$ cat src/rtl/pulse_arb_pkg.sv
// pulse_arb_pkg
//   Shared types and helpers for the pulse window arbiter.
//   - pa_state_t : window sequencer states. GUARD exists only when
//                  PULSE_ARB_GUARD_EN is defined.
//   - PA_MAX_N   : widest requester vector rr_pick accepts.
//   - rr_pick    : round-robin one-hot winner search.
package pulse_arb_pkg;

  localparam int unsigned PA_MAX_N = 32;

`ifdef PULSE_ARB_GUARD_EN
  typedef enum logic [1:0] {
    IDLE   = 2'd0,
    ACTIVE = 2'd1,
    GUARD  = 2'd2
  } pa_state_t;
`else
  typedef enum logic {
    IDLE   = 1'b0,
    ACTIVE = 1'b1
  } pa_state_t;
`endif

  // Returns a one-hot vector with the first set bit of req found by searching
  // upward from ptr and wrapping modulo n. Returns all zero when req has no
  // bit set below n. ptr must be less than n.
  function automatic logic [PA_MAX_N-1:0] rr_pick(
    input logic [PA_MAX_N-1:0] req,
    input int unsigned         ptr,
    input int unsigned         n
  );
    logic [PA_MAX_N-1:0] one_hot;
    int unsigned         idx;
    logic                found;
    one_hot = '0;
    found   = 1'b0;
    idx     = 0;
    for (int unsigned i = 0; i < PA_MAX_N; i++) begin
      if (i < n) begin
        idx = ptr + i;
        if (idx >= n) idx = idx - n;
        if (!found && req[idx]) begin
          one_hot[idx] = 1'b1;
          found        = 1'b1;
        end
      end
    end
    return one_hot;
  endfunction

endpackage

$ cat src/rtl/pulse_window_gen.sv
// pulse_window_gen
//   Moore counter FSM that sequences one fixed-length high window per start.
//   Optional feature macro: PULSE_ARB_GUARD_EN adds a one-cycle GUARD state
//   after each window.
// Ports:
//   clk   in  rising-edge clock
//   rst   in  synchronous active-high reset
//   start in  begin a window (honoured only while idle)
//   y     out high for HIGH_CYCLES cycles per window (registered)
//   done  out high in the last high cycle of a window (registered)
//   busy  out equal to y
//   ready out high while idle and able to accept start (registered)
module pulse_window_gen
  import pulse_arb_pkg::*;
#(
  parameter int unsigned HIGH_CYCLES = 3
) (
  input  logic clk,
  input  logic rst,
  input  logic start,
  output logic y,
  output logic done,
  output logic busy,
  output logic ready
);

  localparam int unsigned     CW       = $clog2(HIGH_CYCLES + 1);
  localparam logic [CW-1:0]   CNT_LOAD = CW'(HIGH_CYCLES - 1);

  pa_state_t     state, state_nxt;
  logic [CW-1:0] cnt, cnt_nxt;

  always_ff @(posedge clk) begin
    if (rst) begin
      state <= IDLE;
      cnt   <= '0;
      y     <= 1'b0;
      done  <= 1'b0;
      ready <= 1'b1;
    end else begin
      state <= state_nxt;
      cnt   <= cnt_nxt;
      // Outputs are flops loaded from the next-state decode so they line up
      // with the state they describe.
      y     <= (state_nxt == ACTIVE);
      done  <= (state_nxt == ACTIVE) && (cnt_nxt == '0);
      ready <= (state_nxt == IDLE);
    end
  end

  always_comb begin
    state_nxt = state;
    cnt_nxt   = cnt;
    case (state)
      IDLE: begin
        if (start) begin
          state_nxt = ACTIVE;
          cnt_nxt   = CNT_LOAD;
        end
      end
      ACTIVE: begin
        if (cnt != '0) begin
          cnt_nxt = cnt - CW'(1);
        end else begin
`ifdef PULSE_ARB_GUARD_EN
          state_nxt = GUARD;
`else
          state_nxt = IDLE;
`endif
        end
      end
`ifdef PULSE_ARB_GUARD_EN
      GUARD: begin
        state_nxt = IDLE;
      end
`endif
      default: begin
        state_nxt = IDLE;
      end
    endcase
  end

  assign busy = y;

endmodule

$ cat src/rtl/pulse_window_arbiter.sv
// pulse_window_arbiter
//   Round-robin arbiter sharing one timed pulse output among N requesters.
//   Each grant drives y high for HIGH_CYCLES cycles followed by a low gap.
//   Optional feature macro: PULSE_ARB_GUARD_EN (one extra low guard cycle
//   between windows).
// Ports:
//   clk  in  rising-edge clock
//   rst  in  synchronous active-high reset
//   req  in  [N] level request per requester (sampled only while idle)
//   gnt  out [N] one-hot window owner, zero outside a window
//   y    out shared pulse output
//   done out high in the last high cycle of a window
//   busy out high while a window is active (equal to y)
module pulse_window_arbiter
  import pulse_arb_pkg::*;
#(
  parameter int unsigned N           = 4,
  parameter int unsigned HIGH_CYCLES = 3
) (
  input  logic         clk,
  input  logic         rst,
  input  logic [N-1:0] req,
  output logic [N-1:0] gnt,
  output logic         y,
  output logic         done,
  output logic         busy
);

  localparam int unsigned PW = (N > 1) ? $clog2(N) : 1;

  logic [PW-1:0]       ptr, ptr_nxt, win_idx;
  logic [PA_MAX_N-1:0] pick_w;
  logic [N-1:0]        pick;
  logic                any_pick;
  logic                ready;
  logic                start;

  always_comb begin
    pick_w   = rr_pick(PA_MAX_N'(req), 32'(ptr), N);
    pick     = pick_w[N-1:0];
    any_pick = |pick_w;
    win_idx  = '0;
    for (int unsigned i = 0; i < N; i++) begin
      if (pick_w[i]) win_idx = PW'(i);
    end
    ptr_nxt = (win_idx == PW'(N - 1)) ? '0 : win_idx + PW'(1);
  end

  // Reset outranks a coincident request, so no window starts on a reset edge.
  assign start = ready && any_pick && !rst;

  always_ff @(posedge clk) begin
    if (rst) begin
      gnt <= '0;
      ptr <= '0;
    end else if (start) begin
      gnt <= pick;
      ptr <= ptr_nxt;
    end else if (done) begin
      // done marks the final high cycle; the owner clears with y.
      gnt <= '0;
    end
  end

  pulse_window_gen #(
    .HIGH_CYCLES(HIGH_CYCLES)
  ) u_gen (
    .clk  (clk),
    .rst  (rst),
    .start(start),
    .y    (y),
    .done (done),
    .busy (busy),
    .ready(ready)
  );

endmodule

$ cat config.mk
export PLATFORM = asap7
export DESIGN_NAME = pulse_window_arbiter
export DESIGN_NICKNAME = d
export VERILOG_FILES = /design/src/rtl/pulse_arb_pkg.sv /design/src/rtl/pulse_window_gen.sv /design/src/rtl/pulse_window_arbiter.sv
export SDC_FILE = /design/constraint.sdc
export NUM_CORES = 1
export LEC_CHECK = 0
export ABC_CLOCK_PERIOD_IN_PS = 352
export CAP_MARGIN = 10
export CORE_MARGIN = 0.75
export CORE_UTILIZATION = 40
export CORNER = BC
export DETAILED_ROUTE_END_ITERATION = 16
export DONT_BUFFER_PORTS = 1
export GPL_ROUTABILITY_DRIVEN = 0
export PLACE_DENSITY = 0.6
export SLEW_MARGIN = 20
export SYNTH_ARGS = -nofsm -noshare
export SYNTH_HDL_FRONTEND = slang
export SYNTH_SLANG_ARGS = --single-unit
export TNS_END_PERCENT = 100
$ cat constraint.sdc
# times in ps, capacitances in fF
create_clock -name clk -period 352 [get_ports clk]
set_clock_uncertainty 10 [all_clocks]
set_input_delay 70.4 -clock clk [delete_from_list [all_inputs] [get_ports clk]]
set_output_delay 70.4 -clock clk [all_outputs]
set_load 0.5 [all_outputs]
==> results of run 1 <==
## power breakdown
part	internal [W]	leakage, nW	switching (W)
combinational	0.0000150	2.98	0.0000162
sequential	0.0000558	1.76	0.00000727
clock	0.0000151	0.174	0.0000156
total	0.0000859	4.92	0.0000390
## worst max path at each step
stage	startpoint	end	slack, ps	cells after the start
4_1_cts	u_gen.state	y	180	1
5_1_grt	u_gen.state	busy	175	1
3_3_place_gp	req[3]	u_gen.cnt[0]	177	5
2_1_floorplan	req[3]	u_gen.cnt[0]	180	5
3_5_place_dp	req[3]	u_gen.cnt[0]	177	5
6_report	u_gen.state	busy	180	1
## state kept, by name, summed over array words and instances, names as in the netlist
name	count
u_gen.ready	1
ptr	2
u_gen.cnt	2
gnt	4
u_gen.state	1
u_gen.done	1
## through the flow
step	total power [W]	hold WS [ps]	area, um^2
after floorplan	0.0000947	33.8	8.38
after global placement	0.0000959	36.1	9.16
after detailed placement	0.0000959	35.9	9.16
after CTS	0.000126	33.1	9.45
after global routing	0.000130	32.1	9.45
final	0.000125	33.3	9.45
## cell families after synthesis
family          share of synthesized area [%]
buf+inv                                  10.4
simple gates                             21.4
compound gates                           29.9
flops                                    38.3
## cells in the final DEF, fill, tap and decap left out, drive strengths merged
| master | count |
|---|---|
| AND2 | 7 |
| AOI21 | 2 |
| NAND2 | 4 |
| OAI22 | 4 |
| OR2 | 1 |
| BUF | 4 |
| DFFHQN | 11 |
| INV | 15 |
| AO221 | 3 |
| AO32 | 2 |
| AND3 | 2 |
| OR4 | 1 |
| NOR2 | 4 |
| OAI21 | 1 |
| AO21 | 10 |
## cells in the mapped netlist
| cell type | instances |
|---|---|
| INVx1_ASAP7_75t_R | 12 |
| DFFHQNx1_ASAP7_75t_R | 11 |
| AO21x1_ASAP7_75t_R | 9 |
| AND2x2_ASAP7_75t_R | 7 |
| OAI22x1_ASAP7_75t_R | 4 |
| NAND2x1_ASAP7_75t_R | 3 |
| NOR2x1_ASAP7_75t_R | 3 |
| AND3x1_ASAP7_75t_R | 2 |
| AO221x1_ASAP7_75t_R | 2 |
| AO32x1_ASAP7_75t_R | 2 |
| AOI21x1_ASAP7_75t_R | 2 |
| INVx2_ASAP7_75t_R | 2 |
| AO21x2_ASAP7_75t_R | 1 |
| AO221x2_ASAP7_75t_R | 1 |
| BUFx2_ASAP7_75t_R | 1 |
| BUFx3_ASAP7_75t_R | 1 |
| INVx3_ASAP7_75t_R | 1 |
| NAND2x2_ASAP7_75t_R | 1 |
| NOR2x2_ASAP7_75t_R | 1 |
| OAI21x1_ASAP7_75t_R | 1 |
| OR2x2_ASAP7_75t_R | 1 |
| OR4x1_ASAP7_75t_R | 1 |
## metal layers
layer | wire length (um) | part of all wire [%]
M7 | 0 | 0
M6 | 0 | 0
M5 | 6 | 4.7
M4 | 13 | 10
M3 | 59 | 46
M2 | 47 | 37
## final cells by class
| cell class | instances | area, um^2 | share of cell area, % |
|---|---|---|---|
| clock buffers | 4 | 0.292 | 3.09 |
| multi-input cells | 41 | 4.30 | 45.5 |
| inverters | 15 | 0.714 | 7.56 |
| well taps | 32 | 0.933 | 9.88 |
| flip-flops and latches | 11 | 3.21 | 34.0 |
==> metrics.txt, run 1 <==
# TYPE chip_impl_metric gauge
chip_impl_info{name="tritoncts_clock_tree",value="done"} 1
chip_impl_info{name="crit_family",value="flip-flops"} 1
chip_impl_info{name="synth.area.top_cells",value="DFFHQNx1_ASAP7_75t_R 38%, AO21x1_ASAP7_75t_R 9.4%, AND2x2_ASAP7_75t_R 7.3%"} 1
chip_impl_metric{name="number_of_distinct_library_cells_after_synthesis",unit=""} 22
chip_impl_metric{name="congestion_overflow_gr",unit=""} 0
chip_impl_metric{name="yosys_register_bits",unit=""} 11
chip_impl_metric{name="cp_data_required_time",unit="ps"} 272
chip_impl_metric{name="drt_wl_total",unit="um"} 127
chip_impl_metric{name="maxSlewHeadroom",unit="%"} 83.6
chip_impl_info{name="clock_tree.root_cell",value="BUFx2_ASAP7_75t_R"} 1
chip_impl_info{name="timing.rr.start",value="ptr[1]"} 1
chip_impl_metric{name="whs_path_depth",unit=""} 2
chip_impl_metric{name="number_of_global_route_vias_before_repair",unit=""} 614
chip_impl_metric{name="postLayoutSetupSlackWorst",unit="ps"} 180
chip_impl_metric{name="ant_nets",unit=""} 0
chip_impl_metric{name="number_of_max_slew_violations_in_the_final_report",unit=""} 0
chip_impl_metric{name="cellLeakagePower",unit="nW"} 4.92
chip_impl_metric{name="postSynthCellCount",unit=""} 69
chip_impl_metric{name="clock_latency",unit="ps"} 29
chip_impl_metric{name="arrival_time_at_the_worst_endpoint",unit="ps"} 92
chip_impl_metric{name="use_m4",unit="%"} 3.82
chip_impl_metric{name="post_dp_hpwl",unit="um"} 101
chip_impl_info{name="crit_path_cell_trace",value="INVx1"} 1
chip_impl_metric{name="floorplan.die.width",unit="um"} 6.08
chip_impl_info{name="worst_r2r_endpoint",value="ptr[1]"} 1
chip_impl_metric{name="fin_crit_sh",unit="%"} 48.9
chip_impl_metric{name="grt_start_max_net_pins",unit=""} 9
chip_impl_metric{name="cts_resized",unit=""} 0
chip_impl_metric{name="tritoncts.num_buffers",unit=""} 3
chip_impl_metric{name="synth.top_cell.area_share",unit="%"} 38.3
chip_impl_metric{name="pre_cts_slack",unit="ps"} 177
chip_impl_metric{name="p_per_area",unit="mW/mm^2"} 13200
chip_impl_metric{name="initial_utilization",unit="%"} 42.8
chip_impl_info{name="worst_hold_endpoint",value="u_gen.done"} 1
chip_impl_metric{name="fp.dieArea",unit="um^2"} 36.9
chip_impl_metric{name="worstRegToRegCells",unit=""} 5
chip_impl_metric{name="vdd_ir_drop_max",unit="V"} 0.00403
chip_impl_metric{name="layout-area-overhead-vs-synth",unit="%"} 12.7
chip_impl_metric{name="crit_path_max_fanout",unit=""} 4
chip_impl_metric{name="detail_route.iter0.violations",unit=""} 12
chip_impl_metric{name="critical_path_buf_inv_count",unit=""} 1
chip_impl_metric{name="synthesis.area_per_instance",unit="um^2"} 0.121
chip_impl_metric{name="placement.io_buffers",unit=""} 0
chip_impl_metric{name="cpPeakStageDelay",unit="ps"} 44
chip_impl_metric{name="grt_usage",unit="%"} 5.26
chip_impl_metric{name="finalHoldViolCount",unit=""} 0
chip_impl_metric{name="fill_cells",unit=""} 105
chip_impl_info{name="run_status",value="complete, no violations"} 1
chip_impl_metric{name="postSynthNetCount",unit=""} 75
chip_impl_info{name="grt_setup_unrepaired",value="no"} 1
chip_impl_metric{name="ctsLongestPathBuffers",unit=""} 2
chip_impl_metric{name="clkTransAtPathRegs",unit="ps"} 15
chip_impl_info{name="critPathKind",value="reg -> out"} 1
chip_impl_metric{name="core",unit="um^2"} 19.6
chip_impl_metric{name="finalSetupTns",unit="ps"} 0
chip_impl_info{name="critical-path-slowest-cell",value="DFFHQNx1_ASAP7_75t_R"} 1
chip_impl_metric{name="cts_hold_repair.buffers",unit=""} 0
chip_impl_metric{name="post-cts-setup-buffer-count",unit=""} 0
chip_impl_metric{name="antenna_cell_count",unit=""} 0
chip_impl_metric{name="synth-seq-area-share",unit="%"} 38.3
chip_impl_info{name="cp-start-kind",value="flip-flop"} 1
chip_impl_metric{name="grt.m2_usage",unit="%"} 9.51
chip_impl_info{name="critPathCaptureType",value="output port"} 1
chip_impl_info{name="post-synth-top-area-cell",value="DFFHQNx1_ASAP7_75t_R"} 1
chip_impl_metric{name="final-instance-count-excl-fill",unit=""} 103
chip_impl_metric{name="fmax",unit="GHz"} 5.81
chip_impl_metric{name="detailroute.via_count",unit=""} 555
chip_impl_metric{name="drv.max_cap_violation_count",unit=""} 0
chip_impl_metric{name="drtPass1Iterations",unit=""} 3
chip_impl_metric{name="grt_util_m3",unit="%"} 10.7
chip_impl_metric{name="reg2reg_slack",unit="ps"} 193
chip_impl_metric{name="yosys_warnings",unit=""} 1
chip_impl_metric{name="clock_tree.htree_level_count",unit=""} 1
chip_impl_metric{name="num_rows",unit=""} 16
chip_impl_metric{name="period_needed",unit="ps"} 172
chip_impl_metric{name="place_inst",unit=""} 99
chip_impl_info{name="grt_most_used_layer",value="M3"} 1
chip_impl_metric{name="die-height",unit="um"} 6.08
chip_impl_metric{name="grt_first_pass_wirelength",unit="um"} 234
chip_impl_metric{name="numClockSinks",unit=""} 11
chip_impl_metric{name="postLayoutCoreUtil",unit="%"} 48.2
chip_impl_info{name="hold_path.class",value="in -> reg"} 1
chip_impl_metric{name="wl_per_cell",unit="um"} 1.23
chip_impl_metric{name="synth_cell_area",unit="um^2"} 8.38
chip_impl_metric{name="remaining_drc_errors",unit=""} 0
chip_impl_metric{name="report.final.setup_viol",unit=""} 0
chip_impl_metric{name="floorplan.io_pins",unit=""} 13
chip_impl_metric{name="routed_via_density",unit=""} 5.39
chip_impl_metric{name="post_route_cells_drive_above_1_share",unit="%"} 26.8
chip_impl_metric{name="design.final.nets",unit=""} 78
chip_impl_info{name="hold_path_startpoint",value="rst"} 1
chip_impl_metric{name="transition_time_at_the_pin_with_the_least_slew_margin",unit="ps"} 52.4
(Power assumes the default switching activity.)
==> run 2, diff against run 1 <==
- ABC_CLOCK_PERIOD_IN_PS: 352 -> 160
- clock period: 352 -> 160 ps (I/O delays scaled with it)
==> run 2 against run 1 <==
Compared with the run above: die area unchanged; combinational power rose to 2.5 times the previous value; power up 120%; utilization up 1.6 points; cell count up 3.9%; sequential share of layout area down 1.1 points; critical path depth up 4; largest cell class unchanged; highest routed layer unchanged.
==> metrics.txt, run 2 (same netlist as run 1, synthesis figures left out) <==
# TYPE chip_impl_metric gauge
chip_impl_metric{name="antenna_cell_count",unit=""} 0
chip_impl_metric{name="vdd_ir_drop_max",unit="V"} 0.00642
chip_impl_info{name="largest_register",value="gnt"} 1
chip_impl_metric{name="period_needed",unit="ps"} 149
chip_impl_metric{name="die-height",unit="um"} 6.08
chip_impl_metric{name="drt_wl_total",unit="um"} 133
chip_impl_info{name="clock_tree.root_cell",value="BUFx2_ASAP7_75t_R"} 1
chip_impl_metric{name="wl_per_cell",unit="um"} 1.24
chip_impl_metric{name="cp_data_required_time",unit="ps"} 172
chip_impl_metric{name="maxSlewHeadroom",unit="%"} 89.3
chip_impl_metric{name="postLayoutSetupSlackWorst",unit="ps"} 10.6
chip_impl_info{name="critical-path-slowest-cell",value="DFFHQNx1_ASAP7_75t_R"} 1
chip_impl_info{name="mostFrequentLayoutCells",value="12 x INVx1_ASAP7_75t_R, 11 x DFFHQNx1_ASAP7_75t_R, 9 x AO21x1_ASAP7_75t_R"} 1
chip_impl_metric{name="worstRegToRegCells",unit=""} 5
chip_impl_metric{name="design.final.nets",unit=""} 82
chip_impl_metric{name="post_route_cells_drive_above_1_share",unit="%"} 30.7
chip_impl_metric{name="tritoncts.num_buffers",unit=""} 3
chip_impl_info{name="worst_r2r_endpoint",value="ptr[0]"} 1
chip_impl_metric{name="seqCellArea",unit="um^2"} 3.21
chip_impl_metric{name="floorplan.die.width",unit="um"} 6.08
chip_impl_metric{name="fill_cells",unit=""} 102
chip_impl_metric{name="arrival_time_at_the_worst_endpoint",unit="ps"} 162
chip_impl_info{name="critPathCaptureType",value="flip-flop"} 1
chip_impl_info{name="crit_family",value="compound AO/OA/AOI/OAI gates"} 1
chip_impl_metric{name="finalHoldViolCount",unit=""} 0
chip_impl_info{name="hold_path.class",value="in -> reg"} 1
chip_impl_info{name="hold_path_startpoint",value="req[0]"} 1
chip_impl_info{name="critPathKind",value="reg -> reg"} 1
chip_impl_metric{name="layout-area-overhead-vs-synth",unit="%"} 16.5
chip_impl_metric{name="cellLeakagePower",unit="nW"} 5.20
chip_impl_metric{name="p_per_area",unit="mW/mm^2"} 28700
chip_impl_info{name="tritoncts_clock_tree",value="done"} 1
chip_impl_metric{name="grt_usage",unit="%"} 5.24
chip_impl_metric{name="critical_path_buf_inv_count",unit=""} 1
chip_impl_metric{name="cpPeakStageDelay",unit="ps"} 45
chip_impl_metric{name="drv.max_cap_violation_count",unit=""} 0
chip_impl_metric{name="finalSetupTns",unit="ps"} 0
chip_impl_metric{name="grt_first_pass_wirelength",unit="um"} 228
chip_impl_info{name="cp-start-kind",value="flip-flop"} 1
chip_impl_metric{name="numClockSinks",unit=""} 11
chip_impl_metric{name="num_rows",unit=""} 16
chip_impl_info{name="reg_top3",value="gnt x4, ptr x2, u_gen.cnt x2"} 1
chip_impl_info{name="crit_path_cell_trace",value="BUFx3, AO21x1, AO221x1, AO21x1, AND3x1"} 1
chip_impl_metric{name="crit_path_max_fanout",unit=""} 5
chip_impl_metric{name="floorplan.io_pins",unit=""} 13
chip_impl_metric{name="detail_route.iter0.violations",unit=""} 12
chip_impl_metric{name="grt_start_max_net_pins",unit=""} 8
chip_impl_metric{name="fin_crit_sh",unit="%"} 93.4
chip_impl_metric{name="multi_input_area",unit="um^2"} 4.30
chip_impl_metric{name="clock_latency",unit="ps"} 29
chip_impl_metric{name="core",unit="um^2"} 19.6
chip_impl_metric{name="detailroute.via_count",unit=""} 593
chip_impl_metric{name="placement.io_buffers",unit=""} 0
chip_impl_metric{name="report.final.setup_viol",unit=""} 0
chip_impl_metric{name="largest_register_ffs",unit=""} 4
chip_impl_info{name="run_status",value="complete, no violations"} 1
chip_impl_metric{name="clock_tree.htree_level_count",unit=""} 1
chip_impl_metric{name="drtPass1Iterations",unit=""} 2
chip_impl_metric{name="transition_time_at_the_pin_with_the_least_slew_margin",unit="ps"} 34.4
chip_impl_metric{name="initial_utilization",unit="%"} 42.8
chip_impl_info{name="grt_setup_unrepaired",value="no"} 1
chip_impl_metric{name="number_of_global_route_vias_before_repair",unit=""} 557
chip_impl_metric{name="number_of_max_slew_violations_in_the_final_report",unit=""} 0
chip_impl_metric{name="clkTransAtPathRegs",unit="ps"} 15
chip_impl_metric{name="routed_via_density",unit=""} 5.54
chip_impl_metric{name="fmax",unit="GHz"} 6.69
chip_impl_metric{name="ctsLongestPathBuffers",unit=""} 2
chip_impl_metric{name="whs_path_depth",unit=""} 2
chip_impl_metric{name="cts_resized",unit=""} 0
chip_impl_metric{name="reg2reg_slack",unit="ps"} 11
chip_impl_info{name="cpMostUsedCell",value="AO21x1_ASAP7_75t_R"} 1
chip_impl_info{name="worst_hold_endpoint",value="gnt[0]"} 1
chip_impl_metric{name="fp.dieArea",unit="um^2"} 36.9
chip_impl_metric{name="post_dp_hpwl",unit="um"} 103
chip_impl_metric{name="pre_cts_slack",unit="ps"} 6.05
chip_impl_info{name="layout.cells.most_common",value="INVx1_ASAP7_75t_R"} 1
chip_impl_info{name="timing.rr.start",value="ptr[1]"} 1
chip_impl_metric{name="remaining_drc_errors",unit=""} 0
chip_impl_metric{name="ant_nets",unit=""} 0
chip_impl_metric{name="congestion_overflow_gr",unit=""} 0
==> run 2: cell types whose count changed in the layout (fill, tap and decap cells not counted), sizes merged <==
cell,change
BUF,+4
==> run 2: worst register-to-register path: stages, from the launching register on <==
cell                  delay, ps
DFFHQNx1_ASAP7_75t_R         45
BUFx3_ASAP7_75t_R            20
AO21x1_ASAP7_75t_R           13
AO221x1_ASAP7_75t_R          22
AO21x1_ASAP7_75t_R           15
AND3x1_ASAP7_75t_R           17
==> run 2: how the worst max path moves through the flow <==
stage / from / to / cells past startpoint
after floorplan: ptr[1] / ptr[1] / 5
after global placement: ptr[1] / ptr[0] / 5
after detailed placement: ptr[1] / ptr[0] / 5
after CTS: ptr[1] / ptr[0] / 5
after global routing: ptr[1] / ptr[0] / 5
final: ptr[1] / ptr[0] / 5
==> run 2: repair_timing <==
action / CTS / global route
setup buffers: 0 / 0
endpoints found under the hold margin: 5 / 0
hold buffers: 2 / 0
==> run 2: where the power goes <==
| part | switching (W) | leakage (nW) | internal [W] |
|---|---|---|---|
| logic | 0.0000411 | 3.27 | 0.0000373 |
| registers | 0.0000125 | 1.76 | 0.000123 |
| clock network | 0.0000339 | 0.174 | 0.0000331 |
==> run 2: through the flow <==
| step | total power, W | utilization (%) | instances | hold WS (ps) | area (um^2) |
|---|---|---|---|---|---|
| after floorplan | 0.000208 | - | 69 | 26.5 | 8.38 |
| after global placement | 0.000215 | 47.6 | 101 | 27.4 | 9.33 |
| after detailed placement | 0.000215 | 47.6 | 101 | 27.5 | 9.33 |
| after CTS | 0.000282 | 49.9 | 107 | 5.95 | 9.77 |
| after global routing | 0.000291 | 49.9 | 107 | 5.79 | 9.77 |
| final | 0.000281 | 49.9 | 107 | 7.02 | 9.77 |
==> run 2: layout make-up <==
type,instances,share of cell area (%)
flip-flops and latches,11,32.8
inverters,15,7.31
repair buffers,4,3.28
clock buffers,4,2.99
multi-input cells,41,44.0
well taps,32,9.55
==> run 2: routing by layer <==
metal / GRT usage [%] / wire length [um] / part of all wire, % / up-vias
M1: - / - / - / 241
M2: 10.4 / 50 / 38 / 304
M3: 10.0 / 63 / 47 / 36
M4: 3.46 / 13 / 9.8 / 12
M5: 1.98 / 6 / 4.5 / 0
M6: 0 / 0 / 0 / 0
M7: 0 / 0 / 0 / -
